File: src/rtl/riscv_mtimer_pkg.sv
// Shared definitions for the memory-mapped machine timer: address map,
// decoded register selector, bus request/response records and the
// byte-enable merge helper used by every writable register.
package riscv_mtimer_pkg;

    localparam logic [31:0] MTIME_MEM_ADDRESS_LOW     = 32'h0000_8004;
    localparam logic [31:0] MTIME_MEM_ADDRESS_HIGH    = 32'h0000_8008;
    localparam logic [31:0] MTIMECMP_MEM_ADDRESS_LOW  = 32'h0000_800C;
    localparam logic [31:0] MTIMECMP_MEM_ADDRESS_HIGH = 32'h0000_8010;

    localparam int unsigned MTIMER_PRESCALE_DEFAULT = 1;

    typedef enum logic [1:0] {
        MTIME_LOW     = 2'd0,
        MTIME_HIGH    = 2'd1,
        MTIMECMP_LOW  = 2'd2,
        MTIMECMP_HIGH = 2'd3
    } mtime_address_t;

    typedef struct packed {
        logic        we;
        logic [31:0] addr;
        logic [31:0] wdata;
        logic [3:0]  be;
    } mtimer_req_t;

    typedef struct packed {
        logic [31:0] rdata;
        logic        err;
    } mtimer_rsp_t;

    // Replace only the bytes whose enable is set; the rest keep old_val.
    function automatic logic [31:0] be_merge(input logic [31:0] old_val,
                                             input logic [31:0] wdata,
                                             input logic [3:0]  be);
        logic [31:0] res;
        for (int i = 0; i < 4; i++) begin
            res[8*i +: 8] = be[i] ? wdata[8*i +: 8] : old_val[8*i +: 8];
        end
        return res;
    endfunction

endpackage

File: src/rtl/riscv_mtimer_prescaler.sv
// Tick generator for mtime: counts 0..PRESCALE-1 and asserts tick on the
// last count, then wraps. PRESCALE=1 yields a tick on every clock.
module riscv_mtimer_prescaler #(
    parameter int unsigned PRESCALE = 1
) (
    input  logic clk,
    input  logic rst_n,
    output logic tick
);

    // A 1-bit counter is kept even for PRESCALE=1 so the width never collapses to 0.
    localparam int unsigned CW = (PRESCALE > 1) ? $clog2(PRESCALE) : 1;
    localparam logic [CW-1:0] LAST = CW'(PRESCALE - 1);

    logic [CW-1:0] count;

    assign tick = (count == LAST);

    // Free-running prescale counter, wrapping on the tick cycle.
    always_ff @(posedge clk or negedge rst_n) begin
        if (!rst_n) begin
            count <= '0;
        end else if (tick) begin
            count <= '0;
        end else begin
            count <= count + CW'(1);
        end
    end

endmodule

File: src/rtl/riscv_mtimer.sv
// Machine timer bus responder: holds mtime/mtimecmp, answers word-sized
// loads/stores with a fixed one-cycle response, and drives mtip_o.
// Optional build macro RISCV_MTIMER_SHADOW_READ_EN: a read of the mtime low
// word latches the high word so a following high-word read is carry-atomic.
module riscv_mtimer
    import riscv_mtimer_pkg::*;
#(
    parameter int unsigned PRESCALE  = MTIMER_PRESCALE_DEFAULT,
    parameter logic [31:0] BASE_ADDR = MTIME_MEM_ADDRESS_LOW
) (
    input  logic        clk,
    input  logic        rst_n,
    input  logic        req_valid,
    output logic        req_ready,
    input  logic        req_we,
    input  logic [31:0] req_addr,
    input  logic [31:0] req_wdata,
    input  logic [3:0]  req_be,
    output logic        rsp_valid,
    output logic [31:0] rsp_rdata,
    output logic        rsp_err,
    output logic        mtip_o,
    output logic [63:0] mtime_o
);

    logic           tick;
    logic [63:0]    mtime;
    logic [63:0]    mtimecmp;
    mtimer_req_t    req;
    mtimer_rsp_t    rsp_d;
    logic           accept;
    logic [31:0]    offset;
    logic           addr_hit;
    mtime_address_t addr_sel;
    logic           wr_hit;
    logic           rd_hit;
    logic           wr_mtime_lo;
    logic           wr_mtime_hi;
    logic           wr_cmp_lo;
    logic           wr_cmp_hi;
    logic [31:0]    mtime_hi_rd;

    riscv_mtimer_prescaler #(
        .PRESCALE (PRESCALE)
    ) u_prescaler (
        .clk   (clk),
        .rst_n (rst_n),
        .tick  (tick)
    );

    assign req     = {req_we, req_addr, req_wdata, req_be};
    assign accept  = req_valid && req_ready;
    assign mtime_o = mtime;

    // Address decode: only the four aligned words of the window are mapped.
    always_comb begin
        offset   = req.addr - BASE_ADDR;
        addr_hit = (offset[31:4] == 28'd0) && (offset[1:0] == 2'b00)
                   && (req.addr[1:0] == 2'b00);
        addr_sel = mtime_address_t'(offset[3:2]);
        wr_hit   = accept && req.we && addr_hit;
        rd_hit   = accept && !req.we && addr_hit;
        wr_mtime_lo = wr_hit && (addr_sel == MTIME_LOW);
        wr_mtime_hi = wr_hit && (addr_sel == MTIME_HIGH);
        wr_cmp_lo   = wr_hit && (addr_sel == MTIMECMP_LOW);
        wr_cmp_hi   = wr_hit && (addr_sel == MTIMECMP_HIGH);
    end

`ifdef RISCV_MTIMER_SHADOW_READ_EN
    logic [31:0] shadow_hi;
    logic        shadow_vld;
    logic        rd_mtime_lo;

    assign rd_mtime_lo = rd_hit && (addr_sel == MTIME_LOW);
    assign mtime_hi_rd = shadow_vld ? shadow_hi : mtime[63:32];

    // Latch the pre-update high word on a low-word read; any mtime write invalidates it.
    always_ff @(posedge clk or negedge rst_n) begin
        if (!rst_n) begin
            shadow_hi  <= '0;
            shadow_vld <= 1'b0;
        end else if (rd_mtime_lo) begin
            shadow_hi  <= mtime[63:32];
            shadow_vld <= 1'b1;
        end else if (wr_mtime_lo || wr_mtime_hi) begin
            shadow_vld <= 1'b0;
        end
    end
`else
    assign mtime_hi_rd = mtime[63:32];
`endif

    // Read mux over pre-update register values; writes and errors return 0.
    always_comb begin
        rsp_d.rdata = '0;
        rsp_d.err   = accept && !addr_hit;
        if (rd_hit) begin
            case (addr_sel)
                MTIME_LOW:     rsp_d.rdata = mtime[31:0];
                MTIME_HIGH:    rsp_d.rdata = mtime_hi_rd;
                MTIMECMP_LOW:  rsp_d.rdata = mtimecmp[31:0];
                MTIMECMP_HIGH: rsp_d.rdata = mtimecmp[63:32];
            endcase
        end
    end

    // Bus side: ready after reset, one-cycle response strobe with registered data.
    always_ff @(posedge clk or negedge rst_n) begin
        if (!rst_n) begin
            req_ready <= 1'b0;
            rsp_valid <= 1'b0;
            rsp_rdata <= '0;
            rsp_err   <= 1'b0;
        end else begin
            req_ready <= 1'b1;
            rsp_valid <= accept;
            rsp_rdata <= rsp_d.rdata;
            rsp_err   <= rsp_d.err;
        end
    end

    // mtime: a bus write to either half wins over the tick for that cycle.
    always_ff @(posedge clk or negedge rst_n) begin
        if (!rst_n) begin
            mtime <= '0;
        end else if (wr_mtime_lo) begin
            mtime[31:0] <= be_merge(mtime[31:0], req.wdata, req.be);
        end else if (wr_mtime_hi) begin
            mtime[63:32] <= be_merge(mtime[63:32], req.wdata, req.be);
        end else if (tick) begin
            mtime <= mtime + 64'd1;
        end
    end

    // mtimecmp: byte-merged writes, resets to all-ones so mtip stays low.
    always_ff @(posedge clk or negedge rst_n) begin
        if (!rst_n) begin
            mtimecmp <= '1;
        end else if (wr_cmp_lo) begin
            mtimecmp[31:0] <= be_merge(mtimecmp[31:0], req.wdata, req.be);
        end else if (wr_cmp_hi) begin
            mtimecmp[63:32] <= be_merge(mtimecmp[63:32], req.wdata, req.be);
        end
    end

    // Level interrupt from the registered compare; lags register changes by one cycle.
    always_ff @(posedge clk or negedge rst_n) begin
        if (!rst_n) begin
            mtip_o <= 1'b0;
        end else begin
            mtip_o <= (mtime >= mtimecmp);
        end
    end

endmodule

File: config.mk
export PLATFORM = ihp-sg13g2
export DESIGN_NAME = riscv_mtimer
export DESIGN_NICKNAME = d
export VERILOG_FILES = /design/src/rtl/riscv_mtimer_pkg.sv /design/src/rtl/riscv_mtimer_prescaler.sv /design/src/rtl/riscv_mtimer.sv
export SDC_FILE = /design/constraint.sdc
export NUM_CORES = 1
export LEC_CHECK = 0
export BUFFER_PORTS_ARGS = -buffer_cell sg13g2_buf_2
export CORE_MARGIN = 24
export CORE_UTILIZATION = 35
export DETAILED_ROUTE_END_ITERATION = 12
export SLEW_MARGIN = 25
export SYNTH_ARGS = -nofsm -noshare
export SYNTH_HDL_FRONTEND = slang
export SYNTH_HIERARCHICAL = 1
export SYNTH_SLANG_ARGS = --single-unit
File: constraint.sdc
create_clock -name clk -period 1.92 [get_ports clk]
set_input_delay 0 -clock clk [delete_from_list [all_inputs] [get_ports clk]]
set_output_delay 0 -clock clk [all_outputs]
set_load 0.005 [all_outputs]
==> results of run 1 <==
through the flow:
step / util, % / total power (µW)
2_1_floorplan: - / 5470
3_3_place_gp: 40.2 / 6040
3_5_place_dp: 40.2 / 6060
4_1_cts: 44.6 / 9760
5_1_grt: 45.0 / 10100
6_report: 45.0 / 9750
state kept, by name, indices dropped and copies added, names as in the netlist:
name,flops
mtimecmp,64
mtime_o,64
req_ready,1
rsp_valid,1
rsp_err,1
rsp_rdata,32
mtip_o,1
layout make-up:
| cell class | count | area share (%) |
|---|---|---|
| clock buffers | 49 | 6.58 |
| clock inverters | 4 | 0.0953 |
| inverters | 83 | 1.98 |
| multi-input cells | 848 | 39.0 |
| flip-flops and latches | 164 | 35.2 |
| tie cells | 2 | 0.0635 |
| repair buffers | 422 | 17.1 |
logic make-up after synthesis:
group	count (synthesis)	share of synthesized area [%]
multiplexers	36	7.12
buffers and inverters	182	6.79
flip-flops	164	44.3
XOR/XNOR	33	2.64
other	2	0.0800
AND/OR/NAND/NOR	448	21.2
AO/OA/AOI/OAI	331	17.9
routing by layer:
layer	up-vias	wire length, µm
Metal5	-	0
Metal4	0	2020
Metal3	311	24000
Metal2	4898	24900
Metal1	5124	-
power by group through the flow:
stage | Sequential [µW] | Combinational (µW) | Clock [µW]
2_1_floorplan | 4920 | 550 | 0
3_3_place_gp | 4880 | 1170 | 0
3_5_place_dp | 4880 | 1180 | 0
4_1_cts | 4840 | 1240 | 3670
5_1_grt | 4860 | 1390 | 3840
6_report | 4850 | 1250 | 3650
critical path, cell delays in order (launching register included):
cell,delay (ps)
dfrbpq_1,180
nand3_1,120
buf_2,120
nor4_2,110
buf_2,120
nand4_1,120
buf_2,140
nor4_2,140
buf_2,130
nand4_1,100
buf_2,130
buf_1,90
nand2b_1,80
o21ai_1,50
a22oi_1,70
final timing paths:
check | from | to | slack [ps] | cells past startpoint
hold reg to reg | mtimecmp[0] | mtimecmp[0] | 300 | 2
max in group asynchronous | rst_n | rsp_rdata[30] | 900 | 5
min in group asynchronous | rst_n | rsp_rdata[22] | 300 | 2
hold / removal | req_addr[27] | rsp_err | 20 | 6
setup reg to reg | mtime_o[0] | mtime_o[61] | 110 | 14
setup / recovery | mtime_o[0] | mtime_o[61] | 110 | 14
cell usage after synthesis (all sizes together):
cell / instances
mux4: 32
nand3b: 3
buf: 99
or2: 23
nor4: 30
mux2: 4
o21ai: 188
nor2b: 12
xor2: 13
a22oi: 72
a21oi: 45
and2: 19
a221oi: 12
and4: 8
nor2: 89
nand2: 151
tiehi: 2
nor3: 27
xnor2: 20
nand3: 42
nand2b: 23
a21o: 14
nand4: 21
inv: 83
dfrbpq: 164
what timing repair did:
item,CTS,global route
setup endpoints to repair,3,40
hold buffers,40,0
pin swaps,2,17
resized for setup,1,16
hold endpoints to repair,132,0
setup buffers,2,21
gates cloned,0,0
==> metrics.cfg, run 1 <==
[timing]
drv_fanout = 1
hold_ws_ps = 21.8
slew_violations = 0
hold_viol_final = 0
finalCriticalPeriod_ps = 1810
setup_viol = 0
slew_headroom_pct = 84.0
setup_tns_ps = 0
finalWorstSetupSlack_ps = 110
period_share_pct = 94.3
rsz0062_at_grt = yes
fmax_ghz = 0.552
skew_ps = 8.50
tightest_slew_ps = 400

[finish]
regArea_mm2 = 0.00804
final_cells = 1572
fillers = 3107
final_common_cell = buf_2
multiInputGateArea_mm2 = 0.00892
drive_gt1_share_pct = 17.4
final_cell_area_mm2 = 0.0229
diodes = 0
final_cell_mix = buf_2 (197), o21ai_1 (188), buf_1 (173)
area_delta_synth_final_pct = 26.0
nets = 1642

[power_and_ir_drop]
p_leak_uw = 1.87
p_per_area_mw_per_mm2 = 427
p_comb_share_pct = 12.8
vdd_drop_max_mv = 7.19
p_clk_share_pct = 37.5
seq_power_share_pct = 49.7
switching_share_pct = 20.2
p_int_uw = 7780
netSwitchingPower_uw = 1970

[cts]
numCtsBuffers = 49
clock_latency_ps = 370
clkSlewWorstSetupHoldPaths_ps = 30
clockBufferDepth = 3
cts_tree = built
cts.sinks = 164
root_buffer = buf_8
htreeDepth = 5

[yosys]
synth_area_mm2 = 0.0181
avgSynthCellArea_um2 = 15.2
synth-seq-area-share_pct = 44.3
synthTopCellsByArea = dfrbpq_1 (44%), o21ai_1 (9.4%), mux4_1 (6.7%)
yosysWarnings = 4
synthesis.nets = 1268
synth_top_area_share_pct = 44.3
ys_ff_latch = 164
syn_inst = 1196
synth_cell_type_count = 30
yosysTopAreaCell = dfrbpq_1

[worst_setup_path]
worstPathMaxFanout = 4
critical_path_class = reg2reg
required_ps = 2170
end_kind = flop
cp-start-kind = flop
crit_arrival_ps = 2060

[flow_run]
cap_violations = 0

[grt]
gr-usage-metal2_pct = 20.3
track_usage_pct = 8.68
top_usage_layer = Metal2
grt_pass1_wl_um = 76300
antenna_found_initial = 0
grt_use_metal3_pct = 14.7
grt_start_max_net_pins = 17
grt_pass1_vias = 10400
grtUsagemetal4_pct = 0.247
grt.overflow.total = 0

[die]
dieArea_mm2 = 0.0760
io_pins = 172
num_tap_cells = 0
core_mm2 = 0.0507
die_w_um = 276
rows = 59
start_util_pct = 35.8
die_h_um = 276

[place]
portBuffers = 171
hpwl_um = 41000
routabilityCongestion = 0.564
placed_cell_area_mm2 = 0.0204
placedCellCount = 1456
pre_cts_slack_ps = -6.43

[route]
first_pass_iters = 4
via_per_inst = 6.57
drtIter0Drc = 705
wire_per_inst_um = 32.4
drtAntennaViolNets = 0
drt-total-wl_um = 50900
vias = 10300
drcViolationCount = 0

[status]
run_status = finished with violations
violations = max-fanout violations

[min_path]
min_path_type = in2reg

Note: power is estimated with default switching activity, not from simulation.
==> run 2: changes to the inputs <==
CAP_MARGIN = 5   (was default)
SETUP_SLACK_MARGIN = 0.15   (was default)
==> run 2 against run 1 <==
  * The flow finishes with violations (negative hold slack, max-fanout violations)
  * Via count up 1.0%
  * Final cell count increased by 0.38%
  * Maximum frequency is 2.9% lower
  * Setup slack got worse by 53 ps
  * Flip-flop and latch count did not move
==> metrics.cfg, run 2 (same netlist as run 1, synthesis figures left out) <==
[grt]
track_usage_pct = 8.70  ; +0.021 points
grt_pass1_wl_um = 76500  ; +0.20%
antenna_found_initial = 0  ; unchanged
grt_start_max_net_pins = 17  ; unchanged
grt.overflow.total = 0  ; unchanged
grt_pass1_vias = 10400  ; +0.26%

[cts]
root_buffer = buf_8
cts.sinks = 164  ; unchanged
cts_tree = built
clockBufferDepth = 3  ; unchanged
numCtsBuffers = 49  ; unchanged
htreeDepth = 5  ; unchanged
clkSlewWorstSetupHoldPaths_ps = 30  ; about the same
clock_latency_ps = 380  ; about the same

[route]
metal4_length_um = 2360  ; +17%
drt-total-wl_um = 51400  ; +0.89%
drtAntennaViolNets = 0  ; unchanged
drtIter0Drc = 642  ; -8.9%
metal2_length_um = 24900  ; +0.17%
wl_metal3_um = 24100  ; +0.25%
wire_per_inst_um = 32.5  ; +0.50%
via_per_inst = 6.61  ; +0.63%
drcViolationCount = 0  ; unchanged
first_pass_iters = 5  ; +1
top_layer = Metal5
vias = 10400  ; +1.0%

[status]
violations = negative hold slack, max-fanout violations
run_status = finished with violations

[finish]
nets = 1648  ; +0.37%
final_cells = 1578  ; +0.38%
final_cell_mix = buf_2 (199), o21ai_1 (188), buf_1 (174)
regArea_mm2 = 0.00804  ; unchanged
drive_gt1_share_pct = 18.9  ; +1.5 points
final_common_cell = buf_2
multiInputGateArea_mm2 = 0.00902  ; +1.1%
fillers = 3089  ; -0.58%
diodes = 0  ; unchanged
area_delta_synth_final_pct = 27.1

[worst_setup_path]
required_ps = 2170  ; about the same
worstPathMaxFanout = 6  ; +2
end_kind = flop
crit_arrival_ps = 2110  ; +50 ps
cp-start-kind = flop
critical_path_class = reg2reg

[timing]
fmax_ghz = 0.537  ; -2.9%
setup_viol = 0  ; unchanged
tightest_slew_ps = 424  ; +23.5 ps
drv_fanout = 1  ; unchanged
finalCriticalPeriod_ps = 1860  ; +53.5 ps
hold_viol_final = 1  ; +1
setup_tns_ps = 0  ; unchanged
slew_violations = 0  ; unchanged
period_share_pct = 97.1  ; +2.8 points
slew_headroom_pct = 83.1  ; -0.94 points
rsz0062_at_grt = yes
hold_ws_ps = -2.76  ; -24.5 ps
skew_ps = 8.73  ; +0.237 ps

[die]
die_h_um = 276  ; unchanged
num_tap_cells = 0  ; unchanged
rows = 59  ; unchanged
io_pins = 172  ; unchanged
die_w_um = 276  ; unchanged
dieArea_mm2 = 0.0760  ; unchanged
core_mm2 = 0.0507  ; unchanged
start_util_pct = 35.8  ; unchanged

[min_path]
min_path_type = in2reg

[power_and_ir_drop]
p_per_area_mw_per_mm2 = 424  ; -0.56%
p_leak_uw = 1.86  ; -0.40%
vdd_drop_max_mv = 7.29  ; +1.4%

[place]
routabilityCongestion = 0.564  ; unchanged
portBuffers = 171  ; unchanged
placedCellCount = 1456  ; unchanged
hpwl_um = 41000  ; unchanged

[flow_run]
cap_violations = 0  ; unchanged

-- run 2: cell count changes in the layout (fill, tap and decap cells not counted), sizes merged --
cell / delta
dlygate4sd3: +1
buf: +5
-- run 2: cell type report --
cell class,instances,share of cell area (%)
inverters,83,1.96
clock buffers,49,6.52
multi-input cells,848,39.1
repair buffers,428,17.4
tie cells,2,0.0630
flip-flops and latches,164,34.9
clock inverters,4,0.0944
-- run 2: per-stage QoR --
step / total power (µW) / area, µm² / util, % / setup WS (ps)
final: 9780 / 23100 / 45.4 / 56.5
after global placement: 6040 / 20400 / 40.2 / 68.2
after CTS: 9760 / 22700 / 44.7 / 129
after global routing: 10100 / 23100 / 45.4 / -47.8
after detailed placement: 6060 / 20400 / 40.2 / -6.43
after floorplan: 5470 / 18100 / - / 194
-- run 2: worst paths after layout --
kind                              from  slack (ps)            end  depth (start not counted)
setup reg to reg           mtime_o[26]          60    mtime_o[59]                         12
min in group asynchronous        rst_n         290  rsp_rdata[22]                          2
setup / recovery           mtime_o[26]          60    mtime_o[59]                         12
max in group asynchronous        rst_n         930    mtimecmp[5]                          5
hold / removal             req_addr[2]          -3   mtimecmp[59]                          4
hold reg to reg            mtimecmp[0]         300    mtimecmp[0]                          2
-- run 2: worst max-delay path: stages, from the launching register on --
cell      delay (ps)
dfrbpq_1         190
nand4_1          180
nor4_2           180
buf_2            130
nand4_1          140
buf_4            120
nor4_2           240
buf_2            140
and2_2           130
buf_1             80
nand3_1           80
o21ai_1           60
a22oi_1           70
-- run 2: routing by layer --
metal	vias up	track usage (%)
Metal5	-	0
Metal4	4	0.247
Metal3	366	14.8
Metal2	4932	20.3
Metal1	5136	-
-- run 2: timing repair --
item	CTS	global route
endpoints found under the setup margin	28	35
pin swaps	6	30
hold buffers	40	1
hold endpoints to repair	132	3
gates resized for setup	9	38
setup buffers	9	19
-- run 2: where the power goes --
| group | internal (µW) | switching (µW) |
|---|---|---|
| combinational | 545 | 725 |
| clock | 2480 | 1180 |
| sequential | 4760 | 86.7 |
| total | 7780 | 1990 |
==> run 3: changes to the inputs <==
ABC_AREA = 1   (was default)
GPL_TIMING_DRIVEN = 0   (was default)
clock period = 1.8 ns   (was 1.92 ns; I/O delays follow)
==> run 3 against run 2 <==
  * The run ends with max-fanout violations, negative setup slack unresolved
  * Flip-flop and latch count did not move
  * Final cell count up 17%
  * Register-to-register slack got worse by 1600 ps
  * Sequential share of layout area is 2.3 points lower
  * Sequential power is 10% higher
  * First-iteration DRC count grew 55%
  * Synthesized cell count increased by 11%
  * Maximum frequency down 44%
  * Global-route usage up 1.6 points
  * Non-clock buffer count rose by 106
  * Largest power group unchanged
  * Highest routed layer unchanged
==> metrics.cfg, run 3 <==
[status]
run_status = finished with violations
violations = max-fanout violations, negative setup slack

[cts]
htreeDepth = 5  ; unchanged
clock_latency_ps = 380  ; about the same
clkSlewWorstSetupHoldPaths_ps = 30  ; about the same
cts.sinks = 164  ; unchanged
root_buffer = buf_8
numCtsBuffers = 49  ; unchanged
cts_tree = built
clockBufferDepth = 3  ; unchanged

[die]
core_mm2 = 0.0505  ; -0.42%
start_util_pct = 35.7  ; -0.078 points
dieArea_mm2 = 0.0756  ; -0.53%
rows = 59  ; unchanged
die_h_um = 275  ; -0.26%
io_pins = 172  ; unchanged
die_w_um = 275  ; -0.26%
num_tap_cells = 0  ; unchanged

[place]
portBuffers = 171  ; unchanged
hpwl_um = 46500  ; +13%
routabilityCongestion = 0.557  ; -1.3%
placed_cell_area_mm2 = 0.0201  ; -1.4%

[yosys]
synth_area_mm2 = 0.0180  ; -0.64%
ys_ff_latch = 164  ; unchanged
synth-seq-area-share_pct = 44.6  ; +0.28 points
yosysMostFrequentCell = nand2_1
synthesis.nets = 1399  ; +10%
synth_top_flop_cell = dfrbpq_1
synth_top_area_share_pct = 44.6  ; +0.28 points
synthTopCellsByArea = dfrbpq_1 (45%), o21ai_1 (9.7%), nand2_1 (9.0%)
synthMuxAreaShare_pct = 0  ; -7.1 points
synth_top_cells_by_count = nand2_1 (223), o21ai_1 (192), inv_1 (191)
synth_compound_area_share_pct = 21.4  ; +3.5 points
syn_inst = 1327  ; +11%
synthSimpleGateAreaFrac_pct = 22.1  ; +0.96 points
synth_cell_type_count = 30  ; unchanged
yosysTopAreaCell = dfrbpq_1
yosysWarnings = 4  ; unchanged
avgSynthCellArea_um2 = 13.6  ; -10%
synth_comb_area_leader = simple AND/OR/NAND/NOR gates
yosys.area_share.xor_xnor_pct = 2.17  ; -0.47 points

[power_and_ir_drop]
p_per_area_mw_per_mm2 = 428  ; +0.84%
vdd_drop_max_mv = 21.1  ; +190%
p_leak_uw = 1.77  ; -4.9%
finalPower_uw = 10600  ; +7.9%

[worst_setup_path]
end_kind = flop
critical_path_class = reg2reg
worstPathMaxFanout = 2  ; -4
critical_path.top_delay_family = buffers and inverters
critPathBufInv = 36  ; +32
cp_slowest_cell = dfrbpq_2
r2r_start = mtime_o[0]
crit_arrival_ps = 3550  ; +1440 ps
ff2ff_path_depth = 42  ; +30
cpPeakStageDelay_ps = 190  ; -50 ps
required_ps = 2040  ; -130 ps
critPathLaunch = mtime_o[0]
cp-start-kind = flop
path_common_cell = buf_1
r2r-end = mtime_o[3]
r2r_slack_ps = -1500  ; -1560 ps
crit_cells = 42  ; +30
crit_end = mtime_o[3]

[timing]
rsz0062_at_grt = yes
slew_violations = 0  ; unchanged
tightest_slew_ps = 432  ; +8.63 ps
slew_headroom_pct = 82.8  ; -0.34 points
drv_fanout = 1  ; unchanged
hold_ws_ps = 53.7  ; +56.5 ps
skew_ps = 8.49  ; -0.238 ps
period_share_pct = 184  ; +87 points
hold_viol_final = 0  ; -1
setup_viol = 62  ; +62
finalCriticalPeriod_ps = 3300  ; +1440 ps
fmax_ghz = 0.303  ; -44%
finalWorstSetupSlack_ps = -1500  ; -1560 ps

[route]
drtAntennaViolNets = 0  ; unchanged
wire_per_inst_um = 33.8  ; +3.9%
vias = 12000  ; +15%
drcViolationCount = 0  ; unchanged
via_per_inst = 6.50  ; -1.8%
drt-total-wl_um = 62500  ; +22%
first_pass_iters = 5  ; unchanged
drtIter0Drc = 992  ; +55%

[finish]
final_common_cell = buf_1
nets = 1919  ; +16%
final_cell_area_mm2 = 0.0247  ; +7.0%
final_cell_mix = buf_1 (241), buf_2 (214), nand2_1 (192), o21ai_1 (192), inv_1 (182)
diodes = 0  ; unchanged
drive_gt1_share_pct = 21.6  ; +2.7 points
area_delta_synth_final_pct = 36.9
final_util_pct = 48.8  ; +3.4 points

[grt]
track_usage_pct = 10.3  ; +1.6 points
grt.overflow.total = 0  ; unchanged
grt_start_max_net_pins = 17  ; unchanged
grt_pass1_wl_um = 86800  ; +13%
grt_pass1_vias = 11100  ; +7.1%
antenna_found_initial = 0  ; unchanged

[min_path]
min_path_type = in2reg

[flow_run]
cap_violations = 0  ; unchanged

## run 3: cell types whose count changed after synthesis, sizes merged, moves of 10 or more
| cell | before | now |
|---|---|---|
| nor2 | 89 | 79 |
| nand3 | 42 | 30 |
| mux4 | 32 | 0 |
| nand2 | 151 | 225 |
| a22oi | 72 | 59 |
| a21oi | 45 | 111 |
| xor2 | 13 | 0 |
| and2 | 19 | 8 |
| buf | 99 | 65 |
| inv | 83 | 197 |
| or2 | 23 | 1 |
## run 3: worst min path at each step
stage / startpoint / endpoint / slack [ps] / cells past startpoint
finish: req_we / rsp_rdata[0] / 50 / 5
global route: req_we / rsp_rdata[0] / 40 / 5
CTS: req_we / rsp_rdata[0] / 10 / 5
detailed placement: req_wdata[4] / mtimecmp[4] / 170 / 2
global placement: req_wdata[4] / mtimecmp[4] / 170 / 2
floorplan: req_wdata[10] / mtimecmp[10] / 80 / 1
## run 3: layer usage
layer	vias to the layer above	global-route usage (%)	wire, µm
Metal5	-	0.0541	166
Metal4	21	0.963	5780
Metal3	725	17.0	28300
Metal2	5585	23.8	28300
Metal1	5684	-	-
## run 3: what timing repair did
action | CTS | global route
resized for setup | 99 | 89
setup endpoints to repair | 90 | 131
cloned | 0 | 0
hold buffers | 38 | 0
pin swaps | 35 | 61
hold endpoints to repair | 130 | 0
setup buffers | 113 | 79
## run 3: kinds of logic after synthesis
group | count (synthesis)
and+or+nand+nor | 476
AOI/OAI and AO/OA | 396
buffers and inverters | 262
DFF | 164
xor gates and xnor gates | 27
other | 2
## run 3: worst reg2reg max path: cells and delay by family, from the launching register on
family | cells | stage delay (ps)
buffers and inverters | 36 | 2610
XOR/XNOR | 1 | 90
flip-flops | 1 | 190
AO/OA/AOI/OAI | 2 | 120
AND/OR/NAND/NOR | 3 | 140
## run 3: through the flow
step | setup TNS, ps | std cells | setup slack [ps]
finish | -44780 | 1849 | -1500
global route | -57030 | 1849 | -1600
global placement | -154770 | 1498 | -1610
CTS | -38070 | 1770 | -1050
detailed placement | -78130 | 1566 | -1660
floorplan | -16660 | 1327 | -687
## run 3: layout make-up
cell class,instances,area [µm²]
clock buffers,49,1500
plain buffers,65,838
fillers,3012,25800
tie cells,2,14.5
inverters,197,1140
clock inverters,4,21.8
repair buffers,469,4610
multi-input cells,899,8510
flip-flops and latches,164,8040
## run 3: report_power, final
group | internal (µW) | switching [µW] | total (µW)
clock | 2640 | 1300 | 3940
sequential | 5160 | 176 | 5340
combinational | 528 | 748 | 1280
